--- src/rtl/card_dealer.sv ---
// Card dealer: captures the 52-card shuffle stream into a local deck, then deals
// cards on a request/valid handshake with rank/suit/points decode. Build with
// DUP_CHECK_EN defined to reject out-of-range or repeated cards during capture.
//
// state   | meaning
// --------+------------------------------------------------------------
// S_LOAD  | capturing upstream cards, shuffle requested
// S_READY | deck captured, serving deal requests
// S_EMPTY | every captured card dealt, held until reset
// S_ERROR | bad capture seen (DUP_CHECK_EN only), held until reset
module card_dealer #(
    parameter int DECK_SIZE     = 52,
    parameter int LOAD_INTERVAL = 4,
    parameter int CARD_W        = 6
) (
    input  logic              i_clk,
    input  logic              i_rst,
    input  logic              i_load_flag,
    input  logic [CARD_W-1:0] i_card_in,
    output logic              o_shuffle_flag,
    input  logic              i_deal_req,
    output logic              o_deal_ready,
    output logic              o_deal_valid,
    output logic [CARD_W-1:0] o_card_out,
    output logic [3:0]        o_card_rank,
    output logic [1:0]        o_card_suit,
    output logic [3:0]        o_card_points,
    output logic [5:0]        o_cards_remaining,
    output logic              o_deck_empty,
    output logic              o_load_err
);

    localparam int PW = 6;
    localparam int TW = (LOAD_INTERVAL > 1) ? $clog2(LOAD_INTERVAL) : 1;

    typedef enum logic [1:0] {
        S_LOAD  = 2'd0,
        S_READY = 2'd1,
        S_EMPTY = 2'd2
`ifdef DUP_CHECK_EN
        , S_ERROR = 2'd3
`endif
    } state_t;

    state_t            r_state;
    logic [PW-1:0]     r_wr_ptr;
    logic [PW-1:0]     r_rd_ptr;
    logic [TW-1:0]     r_ld_tmr;
    logic [CARD_W-1:0] r_deck [DECK_SIZE];

    logic              w_capture;
    logic              w_wr_en;
    logic [CARD_W-1:0] w_rd_code;
    logic [3:0]        w_rank;
    logic [1:0]        w_suit;
    logic [3:0]        w_points;

    // The load timer counts down; a capture happens on its terminal count.
    assign w_capture = (r_state == S_LOAD) && i_load_flag && (r_ld_tmr == '0);

`ifdef DUP_CHECK_EN
    logic [DECK_SIZE-1:0] r_seen;
    logic                 r_load_err;
    logic                 w_bad;

    assign w_bad      = (32'(i_card_in) >= DECK_SIZE) || r_seen[i_card_in];
    assign w_wr_en    = w_capture && !w_bad;
    assign o_load_err = r_load_err;
`else
    assign w_wr_en    = w_capture;
    assign o_load_err = 1'b0;
`endif

    assign w_rd_code = r_deck[r_rd_ptr];
    assign w_suit    = 2'(w_rd_code / CARD_W'(13));
    assign w_rank    = 4'(w_rd_code % CARD_W'(13)) + 4'd1;
    assign w_points  = (w_rank == 4'd1) ? 4'd11 : (w_rank > 4'd10) ? 4'd10 : w_rank;

    always_ff @(posedge i_clk) begin
        if (w_wr_en) begin
            r_deck[r_wr_ptr] <= i_card_in;
        end
    end

    always_ff @(posedge i_clk) begin
        if (i_rst) begin
            r_state           <= S_LOAD;
            r_wr_ptr          <= '0;
            r_rd_ptr          <= '0;
            r_ld_tmr          <= TW'(LOAD_INTERVAL - 1);
            o_shuffle_flag    <= 1'b1;
            o_deal_ready      <= 1'b0;
            o_deal_valid      <= 1'b0;
            o_card_out        <= '0;
            o_card_rank       <= '0;
            o_card_suit       <= '0;
            o_card_points     <= '0;
            o_cards_remaining <= '0;
            o_deck_empty      <= 1'b0;
`ifdef DUP_CHECK_EN
            r_seen            <= '0;
            r_load_err        <= 1'b0;
`endif
        end else begin
            o_deal_valid <= 1'b0;
            case (r_state)
                S_LOAD: begin
                    if (i_load_flag) begin
                        if (r_ld_tmr == '0) begin
                            r_ld_tmr <= TW'(LOAD_INTERVAL - 1);
                        end else begin
                            r_ld_tmr <= r_ld_tmr - 1'b1;
                        end
                    end
                    if (w_wr_en) begin
                        r_wr_ptr          <= r_wr_ptr + 1'b1;
                        o_cards_remaining <= o_cards_remaining + 1'b1;
`ifdef DUP_CHECK_EN
                        r_seen[i_card_in] <= 1'b1;
`endif
                        if (r_wr_ptr == PW'(DECK_SIZE - 1)) begin
                            r_state        <= S_READY;
                            o_shuffle_flag <= 1'b0;
                            o_deal_ready   <= 1'b1;
                        end
                    end
`ifdef DUP_CHECK_EN
                    if (w_capture && w_bad) begin
                        r_state        <= S_ERROR;
                        r_load_err     <= 1'b1;
                        o_shuffle_flag <= 1'b0;
                    end
`endif
                end
                S_READY: begin
                    if (i_deal_req && o_deal_ready) begin
                        o_deal_valid      <= 1'b1;
                        o_card_out        <= w_rd_code;
                        o_card_rank       <= w_rank;
                        o_card_suit       <= w_suit;
                        o_card_points     <= w_points;
                        r_rd_ptr          <= r_rd_ptr + 1'b1;
                        o_cards_remaining <= o_cards_remaining - 1'b1;
                        if (o_cards_remaining == 6'd1) begin
                            r_state      <= S_EMPTY;
                            o_deal_ready <= 1'b0;
                            o_deck_empty <= 1'b1;
                        end
                    end
                end
                default: ;
            endcase
        end
    end

endmodule

--- config.mk ---
export PLATFORM = ihp-sg13g2
export DESIGN_NAME = card_dealer
export DESIGN_NICKNAME = d
export VERILOG_FILES = /design/src/rtl/card_dealer.sv
export SDC_FILE = /design/constraint.sdc
export NUM_CORES = 1
export LEC_CHECK = 0
export BUFFER_PORTS_ARGS = -buffer_cell sg13g2_buf_2
export CELL_PAD_IN_SITES_DETAIL_PLACEMENT = 1
export CELL_PAD_IN_SITES_GLOBAL_PLACEMENT = 2
export CORE_UTILIZATION = 35
export CTS_CLUSTER_DIAMETER = 80
export DETAILED_ROUTE_END_ITERATION = 6
export PLACE_DENSITY = 0.74
export RECOVER_POWER = 25
export REMOVE_ABC_BUFFERS = 1
export SETUP_SLACK_MARGIN = 0.1
export SLEW_MARGIN = 20
export SYNTH_ARGS = -nofsm -noshare
export SYNTH_HDL_FRONTEND = slang
export SYNTH_SLANG_ARGS = --single-unit
--- constraint.sdc ---
create_clock -name i_clk -period 2.3 [get_ports i_clk]
set_clock_uncertainty 0.1 [all_clocks]
set_input_delay 0.46 -clock i_clk [delete_from_list [all_inputs] [get_ports i_clk]]
set_output_delay 0.46 -clock i_clk [all_outputs]
set_load 0.1 [all_outputs]
==> results.json, run 1 <==
{
  "status": "completed",
  "fin_util": 0.438,
  "grt_pass1_vias": 13600,
  "grt_max_degree": 9,
  "start_util": 0.355,
  "mostFrequentLayoutCells": "tiehi, dfrbpq_1, mux2_1, buf_1, buf_2",
  "cts_inserted_buffers": 56,
  "root_buffer": "buf_16",
  "fin_area_um2": 40500,
  "r2r-end": "o_card_points[2]$_SDFFE_PP0P_",
  "yosysUniqueCellTypes": 38,
  "clk_path_buf_depth": 3,
  "crit_path_start_kind": "flip-flop",
  "hold_class": "reg -> reg",
  "postPlaceCellArea_um2": 36700,
  "rsz0062_at_grt": "yes",
  "synth_cells": 1417,
  "worstHoldStart": "o_card_rank[0]$_SDFFE_PP0P_",
  "detail-route-antenna-nets": 0,
  "drt-total-wl_mm": 70.0,
  "finalSetupViolCount": 0,
  "crit_top_cell": "buf_8",
  "wl_per_cell_um": 34.2,
  "r2r_setup_slack_ns": 0.02,
  "grt_usage": 0.0782,
  "period_share": 0.991,
  "power_frac_comb": 0.084,
  "cts_sinks": 359,
  "p_per_area_nw_per_um2": 381,
  "mostFrequentLayoutCell": "tiehi",
  "antenna_found_initial": 1,
  "area.growth.synth_to_final_pct": 23.5,
  "netSwitchingFraction": 0.172,
  "synth_comb_area_leader": "multiplexers",
  "place.detailed.hpwl_mm": 53.0,
  "die_area_um2": 116000,
  "hold_viol": 0,
  "die_h_um": 341,
  "core_um2": 92500,
  "drv_fanout": 0,
  "clk-insertion-delay-late_ns": 0.28,
  "via_per_inst": 5.90,
  "ys_seq_elements": 359,
  "p_clk_frac": 0.366,
  "cpLargestDelayFamily": "compound AO/OA/AOI/OAI gates",
  "cpMaxStageDelayCell": "mux4_1",
  "h-tree-depth": 3,
  "fmax_mhz": 439,
  "vias": 12100,
  "drtPass1Iterations": 4,
  "cts.clk_slew.worst_paths_ns": 0.03,
  "syn_avg_cell_area_um2": 23.2,
  "dieWidth_um": 341,
  "ios": 37,
  "dpl.cell_count": 1936,
  "p_leak_uw": 3.35,
  "fin_crit_ns": 2.28,
  "min_to": "o_card_rank[0]$_SDFFE_PP0P_",
  "fin_nets": 2050,
  "synth_xor_area_frac": 0.00885,
  "critical_path_arrival_ns": 2.34,
  "worst-setup-path-type": "reg -> reg",
  "tapCellCount": 0,
  "io_buffer_count": 35,
  "power_uw": 15500,
  "path_max_fanout": 6,
  "grt_pass1_wl_mm": 105,
  "ir_drop_mv": 5.22,
  "drc": 0,
  "crit_chain": "buf_8 -> buf_8 -> buf_8 -> mux4_1 -> nand3_1 -> and4_1 -> a221oi_1 -> buf_8 -> buf_2 -> buf_8 -> a21oi_1 -> o21ai_1 -> a21oi_2 -> nor4_2 -> a21o_1",
  "seqPwrFrac": 0.551,
  "drtIter0Drc": 458,
  "hold_depth": 2,
  "relSlewSlack": 0.826,
  "p_int_uw": 12800,
  "worst-path-buf-inv": 6,
  "grt-ovfl-total": 0,
  "max_stage_delay_ns": 0.23,
  "synthMuxAreaShare": 0.275,
  "fill_cells": 5900,
  "final_cells": 2048,
  "place.gp.congestion": 0.462,
  "layout-drive-gt1-share": 0.131,
  "cts_tree": "done",
  "setup.worst_path.end_class": "flip-flop",
  "ys_seq_area_frac": 0.536,
  "cp.required_ns": 2.36,
  "synth_compound_area_frac": 0.0364,
  "fp-row-count": 80,
  "synth.cell_area_um2": 32800,
  "worst_pin_slew_ns": 0.436,
  "power_switching_uw": 2660,
  "r2r_cells": 15,
  "drv_slew": 0,
  "yosys.area_share.simple": 0.0788,
  "ys.warnings.count": 1,
  "max-cap-violations": 0
}
==> power groups by stage <==
stage | registers, uW | clock network [uW] | logic, uW
2_1_floorplan | 8580 | 0 | 513
3_3_place_gp | 8580 | 0 | 1020
3_5_place_dp | 8580 | 0 | 1030
4_1_cts | 8510 | 5700 | 1150
5_1_grt | 8510 | 5920 | 1400
6_report | 8510 | 5650 | 1290
==> metal layers <==
metal | vias up | global-route usage | wire length [um]
Metal1 | 6267 | - | -
Metal2 | 5717 | 0.187 | 37600
Metal3 | 102 | 0.130 | 31700
Metal4 | 0 | 0 | 685
Metal5 | - | 0 | 0
==> stage by stage <==
step                TNS [ns]  hold slack (ns)  setup WS (ns)
global placement       -1.12            0.184         -0.161
finish                     0            0.176         0.0199
CTS                        0            0.185         0.0260
global route          -0.559            0.197         -0.106
detailed placement     -2.99            0.177         -0.385
floorplan             -18.66            0.197          -1.50
==> cells by family (layout without fill, tap and decap cells) <==
| group | count (synthesis) | count (layout) |
|---|---|---|
| compound gates | 114 | 114 |
| other cells | 2 | 361 |
| buf+inv | 200 | 472 |
| simple gates | 303 | 303 |
| flops | 359 | 359 |
| xor+xnor | 20 | 20 |
| mux | 419 | 419 |
==> repair_timing <==
| item | CTS | global route |
|---|---|---|
| resized for setup | 83 | 35 |
| setup buffers | 25 | 21 |
| pin swaps | 42 | 37 |
| hold buffers | 0 | 0 |
| setup endpoints to repair | 13 | 16 |
==> final cells by class <==
cell class                      instances  area [um2]  share of cell area
Inverter                               21         143             0.00354
Clock inverter                          5        32.7            0.000806
Clock buffer                           60        2660              0.0655
Tie cell                              360        2610              0.0645
Sequential cell                       359       17600               0.434
Multi-Input combinational cell        856       13300               0.328
Timing Repair Buffer                  386        4200               0.104
Antenna cell                            1        5.44            0.000134
==> worst reg2reg max path, stage by stage, from the launching register on <==
cell	delay, ns
dfrbpq_2	0.22
buf_8	0.10
buf_8	0.08
buf_8	0.08
mux4_1	0.23
nand3_1	0.09
and4_1	0.14
a221oi_1	0.14
buf_8	0.14
buf_2	0.10
buf_8	0.07
a21oi_1	0.05
o21ai_1	0.16
a21oi_2	0.12
nor4_2	0.19
a21o_1	0.14
==> state kept, by name, summed over array words and instances, names as in the netlist, named ones only <==
register and cells:
o_cards_remaining 6, o_deal_valid 1, r_rd_ptr 6, o_card_out 6
r_wr_ptr 6, r_state 2, o_card_suit 2, o_card_points 4
o_card_rank 4, o_deck_empty 1, r_ld_tmr 2, o_shuffle_flag 1
r_deck 312
==> cell usage after synthesis <==
| library cell | n | area, um2 |
|---|---|---|
| nand3_1 | 17 | 154 |
| nor2b_1 | 24 | 218 |
| nor2_1 | 82 | 595 |
| and2_1 | 22 | 200 |
| a21o_1 | 12 | 152 |
| xnor2_1 | 11 | 160 |
| nor2_2 | 4 | 43.5 |
| and3_1 | 4 | 50.8 |
| mux4_1 | 72 | 2740 |
| or4_1 | 3 | 43.5 |
| nor4_1 | 10 | 109 |
| buf_8 | 20 | 472 |
| o21ai_1 | 32 | 290 |
| nor2b_2 | 1 | 12.7 |
| buf_16 | 3 | 136 |
| buf_4 | 20 | 290 |
| or2_1 | 2 | 18.1 |
| nor3_1 | 18 | 163 |
| a21oi_1 | 40 | 363 |
| and4_1 | 3 | 43.5 |
| dfrbpq_1 | 359 | 17600 |
| a22oi_1 | 13 | 141 |
| tiehi | 1 | 7.26 |
| inv_2 | 4 | 29.0 |
| xor2_1 | 9 | 131 |
| nor4_2 | 1 | 21.8 |
| buf_1 | 85 | 617 |
| nand2_1 | 80 | 581 |
| tielo | 1 | 7.26 |
| nand3b_1 | 3 | 38.1 |
| a221oi_1 | 17 | 247 |
| or3_1 | 4 | 50.8 |
| inv_1 | 16 | 87.1 |
| nand2b_1 | 15 | 136 |
| mux2_1 | 347 | 6300 |
| buf_2 | 51 | 463 |
| inv_4 | 1 | 10.9 |
| nand4_1 | 10 | 109 |
==> how the worst max path moves through the flow <==
| stage | from | endpoint | slack, ns | cells past startpoint |
|---|---|---|---|---|
| after floorplan | flip-flop | o_card_points[2]$_SDFFE_PP0P_ | -1.50 | 10 |
| after global placement | flip-flop | o_card_rank[0]$_SDFFE_PP0P_ | -0.16 | 15 |
| after detailed placement | flip-flop | o_card_points[2]$_SDFFE_PP0P_ | -0.39 | 16 |
| after CTS | flip-flop | o_card_points[2]$_SDFFE_PP0P_ | 0.03 | 15 |
| after global routing | flip-flop | o_card_rank[0]$_SDFFE_PP0P_ | -0.11 | 16 |
| final | flip-flop | o_card_points[2]$_SDFFE_PP0P_ | 0.02 | 15 |
Note: power is estimated with default switching activity, not from simulation.
==> run 2, diff against run 1 <==
Settings changed: GPL_TIMING_DRIVEN from default to 0, PLACE_DENSITY 0.74 to 0.62.
Clock period 2.3 ns to 2.6 ns, I/O delays scaled along.
==> run 2 against run 1 <==
  * Sequential share of layout area grew 0.68 points
  * Non-clock buffer count shrank 132
  * Critical endpoint unchanged
  * Largest power group unchanged
  * Sequential power shrank 12%
  * Critical path type unchanged
==> results.json, run 2 (synthesis gave the netlist of run 1 again) <==
{
  "mostFrequentLayoutCells": "tiehi, dfrbpq_1, mux2_1, buf_1, buf_16",
  "max_stage_delay_ns": 0.27,
  "drt-total-wl_mm": 74.2,
  "vias": 11500,
  "wl_metal4_mm": 1.35,
  "fin_crit_ns": 2.59,
  "fin_tns_setup_ns": 0,
  "status": "completed",
  "core_um2": 92500,
  "h-tree-depth": 3,
  "worst_pin_slew_ns": 0.454,
  "rsz0062_at_grt": "yes",
  "place.gp.congestion": 0.443,
  "wl_metal3_mm": 34.6,
  "largest_reg_flops": 312,
  "mostFrequentLayoutCell": "tiehi",
  "hold_viol": 0,
  "cp.required_ns": 2.67,
  "wl_metal2_mm": 38.2,
  "p_leak_uw": 3.41,
  "drv_fanout": 0,
  "cts_sinks": 359,
  "place.detailed.hpwl_mm": 54.3,
  "antenna_cells": 0,
  "critical_path_arrival_ns": 2.65,
  "fin_nets": 1919,
  "fp-row-count": 80,
  "ios": 37,
  "die_h_um": 341,
  "drtIter0Drc": 456,
  "cts_inserted_buffers": 57,
  "via_per_inst": 6.01,
  "cpLargestDelayFamily": "compound AO/OA/AOI/OAI gates",
  "regMostFlops": "r_deck",
  "drc": 0,
  "grt_pass1_vias": 12900,
  "worst-path-buf-inv": 12,
  "power_uw": 13700,
  "layout-drive-gt1-share": 0.137,
  "antenna_found_initial": 0,
  "finalSetupViolCount": 0,
  "p_per_area_nw_per_um2": 344,
  "cpMaxStageDelayCell": "a221oi_1",
  "cts.clk_slew.worst_paths_ns": 0.02,
  "grt_max_degree": 9,
  "grt_usage": 0.0825,
  "die_area_um2": 116000,
  "ctsHoldBuffers": 0,
  "wl_per_cell_um": 38.7,
  "hold_class": "reg -> reg",
  "path_max_fanout": 8,
  "tapCellCount": 0,
  "max-cap-violations": 0,
  "fmax_mhz": 387,
  "top_layer": "Metal4",
  "clk_path_buf_depth": 3,
  "cts_tree": "done",
  "start_util": 0.355,
  "period_share": 0.994,
  "detail-route-antenna-nets": 0,
  "crit_path_start_kind": "flip-flop",
  "dieWidth_um": 341,
  "io_buffer_count": 35,
  "root_buffer": "buf_16",
  "drv_slew": 0,
  "ir_drop_mv": 8.23,
  "relSlewSlack": 0.819,
  "grt_pass1_wl_mm": 107,
  "worst-setup-path-type": "reg -> reg",
  "hold_slack_ns": 0.183,
  "grt-ovfl-total": 0,
  "drtPass1Iterations": 4,
  "r2r_setup_slack_ns": 0.01,
  "crit_top_cell": "buf_1",
  "setup.worst_path.end_class": "flip-flop",
  "clk-insertion-delay-late_ns": 0.28,
  "crit_chain": "buf_8 -> buf_8 -> buf_8 -> mux4_1 -> a221oi_1 -> a221oi_1 -> a21oi_2 -> buf_2 -> buf_1 -> buf_1 -> buf_1 -> buf_1 -> buf_1 -> buf_2 -> buf_8 -> buf_1 -> a21oi_2 -> a21oi_2 -> a21o_1",
  "area.growth.synth_to_final_pct": 21.6
}
-- run 2: worst paths after layout --
path / depth (start not counted) / from / endpoint
worst max register to register: 19 / flip-flop / o_card_points[2]$_SDFFE_PP0P_
worst min-delay path: 2 / o_card_rank[0]$_SDFFE_PP0P_ / o_card_rank[0]$_SDFFE_PP0P_
worst max-delay path: 19 / flip-flop / o_card_points[2]$_SDFFE_PP0P_
worst min register to register: 2 / o_card_rank[0]$_SDFFE_PP0P_ / o_card_rank[0]$_SDFFE_PP0P_
-- run 2: area by class of cell --
class / count / area (um2)
fill: 5842 / 52600
sequential: 359 / 17600
inverter: 21 / 151
timing repair buffer: 254 / 3370
clock buffer: 61 / 2680
tie: 360 / 2610
clock inverter: 6 / 45.4
multi-input combinational: 856 / 13400
-- run 2: worst min-delay path: stages (launching register included) --
cell	delay [ns]
dfrbpq_1	0.17
nand2_1	0.04
o21ai_1	0.04
-- run 2: metrics by stage --
stage	instances	area (um2)	worst slack, ns	utilization
floorplan	1596	33400	-1.20	-
global placement	1631	33800	-3.54	0.365
detailed placement	1772	34800	-1.54	0.376
CTS	1882	39300	-0.0944	0.425
global route	1917	39900	-0.166	0.431
finish	1917	39900	0.0146	0.431
-- run 2: power by group --
part	switching, uW	total [uW]	internal, uW
registers	9.61	7530	7520
logic	614	1110	497
clock network	1750	5070	3310
total	2370	13700	11300
-- run 2: metal layers --
layer | up-vias | GRT usage
Metal5 | - | 0
Metal4 | 0 | 0.000435
Metal3 | 96 | 0.142
Metal2 | 5411 | 0.192
Metal1 | 6009 | -
-- run 2: timing repair --
item,4_1_cts,5_1_grt
setup buffers,43,35
endpoints found under the hold margin,0,0
gates resized for setup,220,63
pin swaps,28,20
endpoints found under the setup margin,144,275
==> run 3, diff against run 2 <==
Settings changed: CORE_MARGIN from default to 22, CORE_UTILIZATION 35 to 40, PLACE_DENSITY 0.62 to 0.7.
==> run 3 against run 2 <==
  * Critical path type unchanged
  * Combinational power hardly changed
  * Total power is 0.79% lower
  * Largest power group unchanged
  * First-iteration DRC count is 13% higher
  * Largest cell class unchanged
  * Flip-flop and latch count unchanged
  * Non-clock buffer count fell by 11
==> results.json, run 3 (synthesis gave the netlist of run 1 again) <==
{
  "status": "completed",
  "grt_pass1_wl_mm": 106,
  "die_area_um2": 109000,
  "p_int_uw": 11200,
  "power_switching_uw": 2350,
  "drtPass1Iterations": 4,
  "postPlaceCellArea_um2": 34800,
  "grt-ovfl-total": 0,
  "rsz0062_at_grt": "yes",
  "max-cap-violations": 0,
  "cts.clk_slew.worst_paths_ns": 0.02,
  "relSlewSlack": 0.804,
  "drtIter0Drc": 514,
  "core_um2": 81100,
  "clk_path_buf_depth": 3,
  "drt-total-wl_mm": 72.2,
  "power_frac_comb": 0.081,
  "fin_util": 0.485,
  "tapCellCount": 0,
  "drc": 0,
  "die_h_um": 330,
  "drv_slew": 0,
  "mostFrequentLayoutCell": "tiehi",
  "place.detailed.hpwl_mm": 53.1,
  "fin_tns_setup_ns": 0,
  "finalSetupViolCount": 0,
  "seqPwrFrac": 0.554,
  "cts_sinks": 359,
  "fin_area_um2": 39300,
  "worstHoldStart": "o_card_rank[0]$_SDFFE_PP0P_",
  "period_share": 0.975,
  "detail-route-antenna-nets": 0,
  "h-tree-depth": 3,
  "setup.worst_path.end_class": "flip-flop",
  "grt_usage": 0.0871,
  "grt_max_degree": 9,
  "hold_viol": 0,
  "fin_crit_ns": 2.54,
  "antenna_cells": 0,
  "fin_nets": 1907,
  "p_leak_uw": 2.71,
  "grt_pass1_vias": 12900,
  "root_buffer": "buf_16",
  "p_per_area_nw_per_um2": 346,
  "ir_drop_mv": 6.90,
  "start_util": 0.405,
  "hold_depth": 2,
  "r2r-end": "o_card_points[2]$_SDFFE_PP0P_",
  "worst-setup-path-type": "reg -> reg",
  "io_buffer_count": 35,
  "regMostFlops": "r_deck",
  "hold_class": "reg -> reg",
  "p_clk_frac": 0.366,
  "path_max_fanout": 7,
  "drv_fanout": 0,
  "ctsHoldBuffers": 0,
  "antenna_found_initial": 0,
  "cts_inserted_buffers": 56,
  "wl_per_cell_um": 38.0,
  "ios": 37,
  "worst_pin_slew_ns": 0.491,
  "place.gp.congestion": 0.458,
  "dieWidth_um": 330,
  "netSwitchingFraction": 0.173,
  "via_per_inst": 6.09,
  "min_to": "o_card_rank[0]$_SDFFE_PP0P_",
  "largest_reg_flops": 312,
  "critical_path_arrival_ns": 2.60,
  "vias": 11600,
  "cts_tree": "done",
  "area.growth.synth_to_final_pct": 19.9,
  "r2r_setup_slack_ns": 0.06,
  "fp-row-count": 75,
  "clk-insertion-delay-late_ns": 0.28,
  "crit_path_start_kind": "flip-flop",
  "layout-drive-gt1-share": 0.129,
  "hold_slack_ns": 0.180,
  "mostFrequentLayoutCells": "tiehi, dfrbpq_1, mux2_1, buf_1, mux4_1",
  "cp.required_ns": 2.66,
  "fmax_mhz": 394,
  "r2r_cells": 16
}
run 3: per-layer routing:
metal,wire length [um],up-vias,global-route usage
Metal5,6,-,0
Metal4,1250,2,0.00114
Metal3,33200,125,0.146
Metal2,37700,5459,0.207
Metal1,-,5986,-
run 3: critical path: stages, from the launching register on:
cell	delay (ns)
dfrbpq_2	0.19
buf_8	0.09
buf_16	0.08
buf_16	0.07
buf_2	0.12
mux4_1	0.27
a22oi_1	0.20
a221oi_1	0.21
buf_2	0.14
buf_8	0.08
buf_16	0.07
and2_2	0.12
mux2_1	0.16
nor4_2	0.16
a21oi_2	0.06
a21oi_2	0.13
a21o_1	0.14
run 3: final cells by class:
class | instances | area (um2)
clock buffers | 58 | 2630
clock inverters | 4 | 36.3
fillers | 4992 | 41800
inverters | 21 | 151
multi-input cells | 856 | 13500
flip-flops and latches | 359 | 17600
tie cells | 360 | 2610
repair buffers | 243 | 2870
run 3: through the flow:
stage               total power, uW  setup slack, ns  instances
floorplan                      8040            -1.20       1596
global placement               8290            -3.37       1631
detailed placement             8360            -1.58       1773
CTS                           13500           0.0228       1880
global route                  13900           -0.129       1901
finish                        13600           0.0647       1901
run 3: what timing repair did:
item | CTS | global route
setup buffers | 45 | 21
setup endpoints to repair | 90 | 257
hold endpoints to repair | 0 | 0
pin swaps | 28 | 25
cloned | 0 | 0
gates resized for setup | 191 | 75
run 3: power by group through the flow:
stage / Combinational [uW] / Clock, uW / Sequential (uW)
final: 1100 / 4970 / 7530
after global routing: 1190 / 5220 / 7530
after CTS: 965 / 5030 / 7530
after detailed placement: 772 / 0 / 7590
after global placement: 705 / 0 / 7590
after floorplan: 453 / 0 / 7590
run 3: worst max-delay path by stage:
stage | to | from | cells after the start | slack [ns]
2_1_floorplan | o_card_points[2]$_SDFFE_PP0P_ | flip-flop | 10 | -1.20
3_3_place_gp | o_card_points[2]$_SDFFE_PP0P_ | flip-flop | 10 | -3.37
3_5_place_dp | o_card_points[2]$_SDFFE_PP0P_ | flip-flop | 17 | -1.58
4_1_cts | o_card_points[2]$_SDFFE_PP0P_ | flip-flop | 17 | 0.02
5_1_grt | o_card_points[2]$_SDFFE_PP0P_ | flip-flop | 16 | -0.13
6_report | o_card_points[2]$_SDFFE_PP0P_ | flip-flop | 16 | 0.06
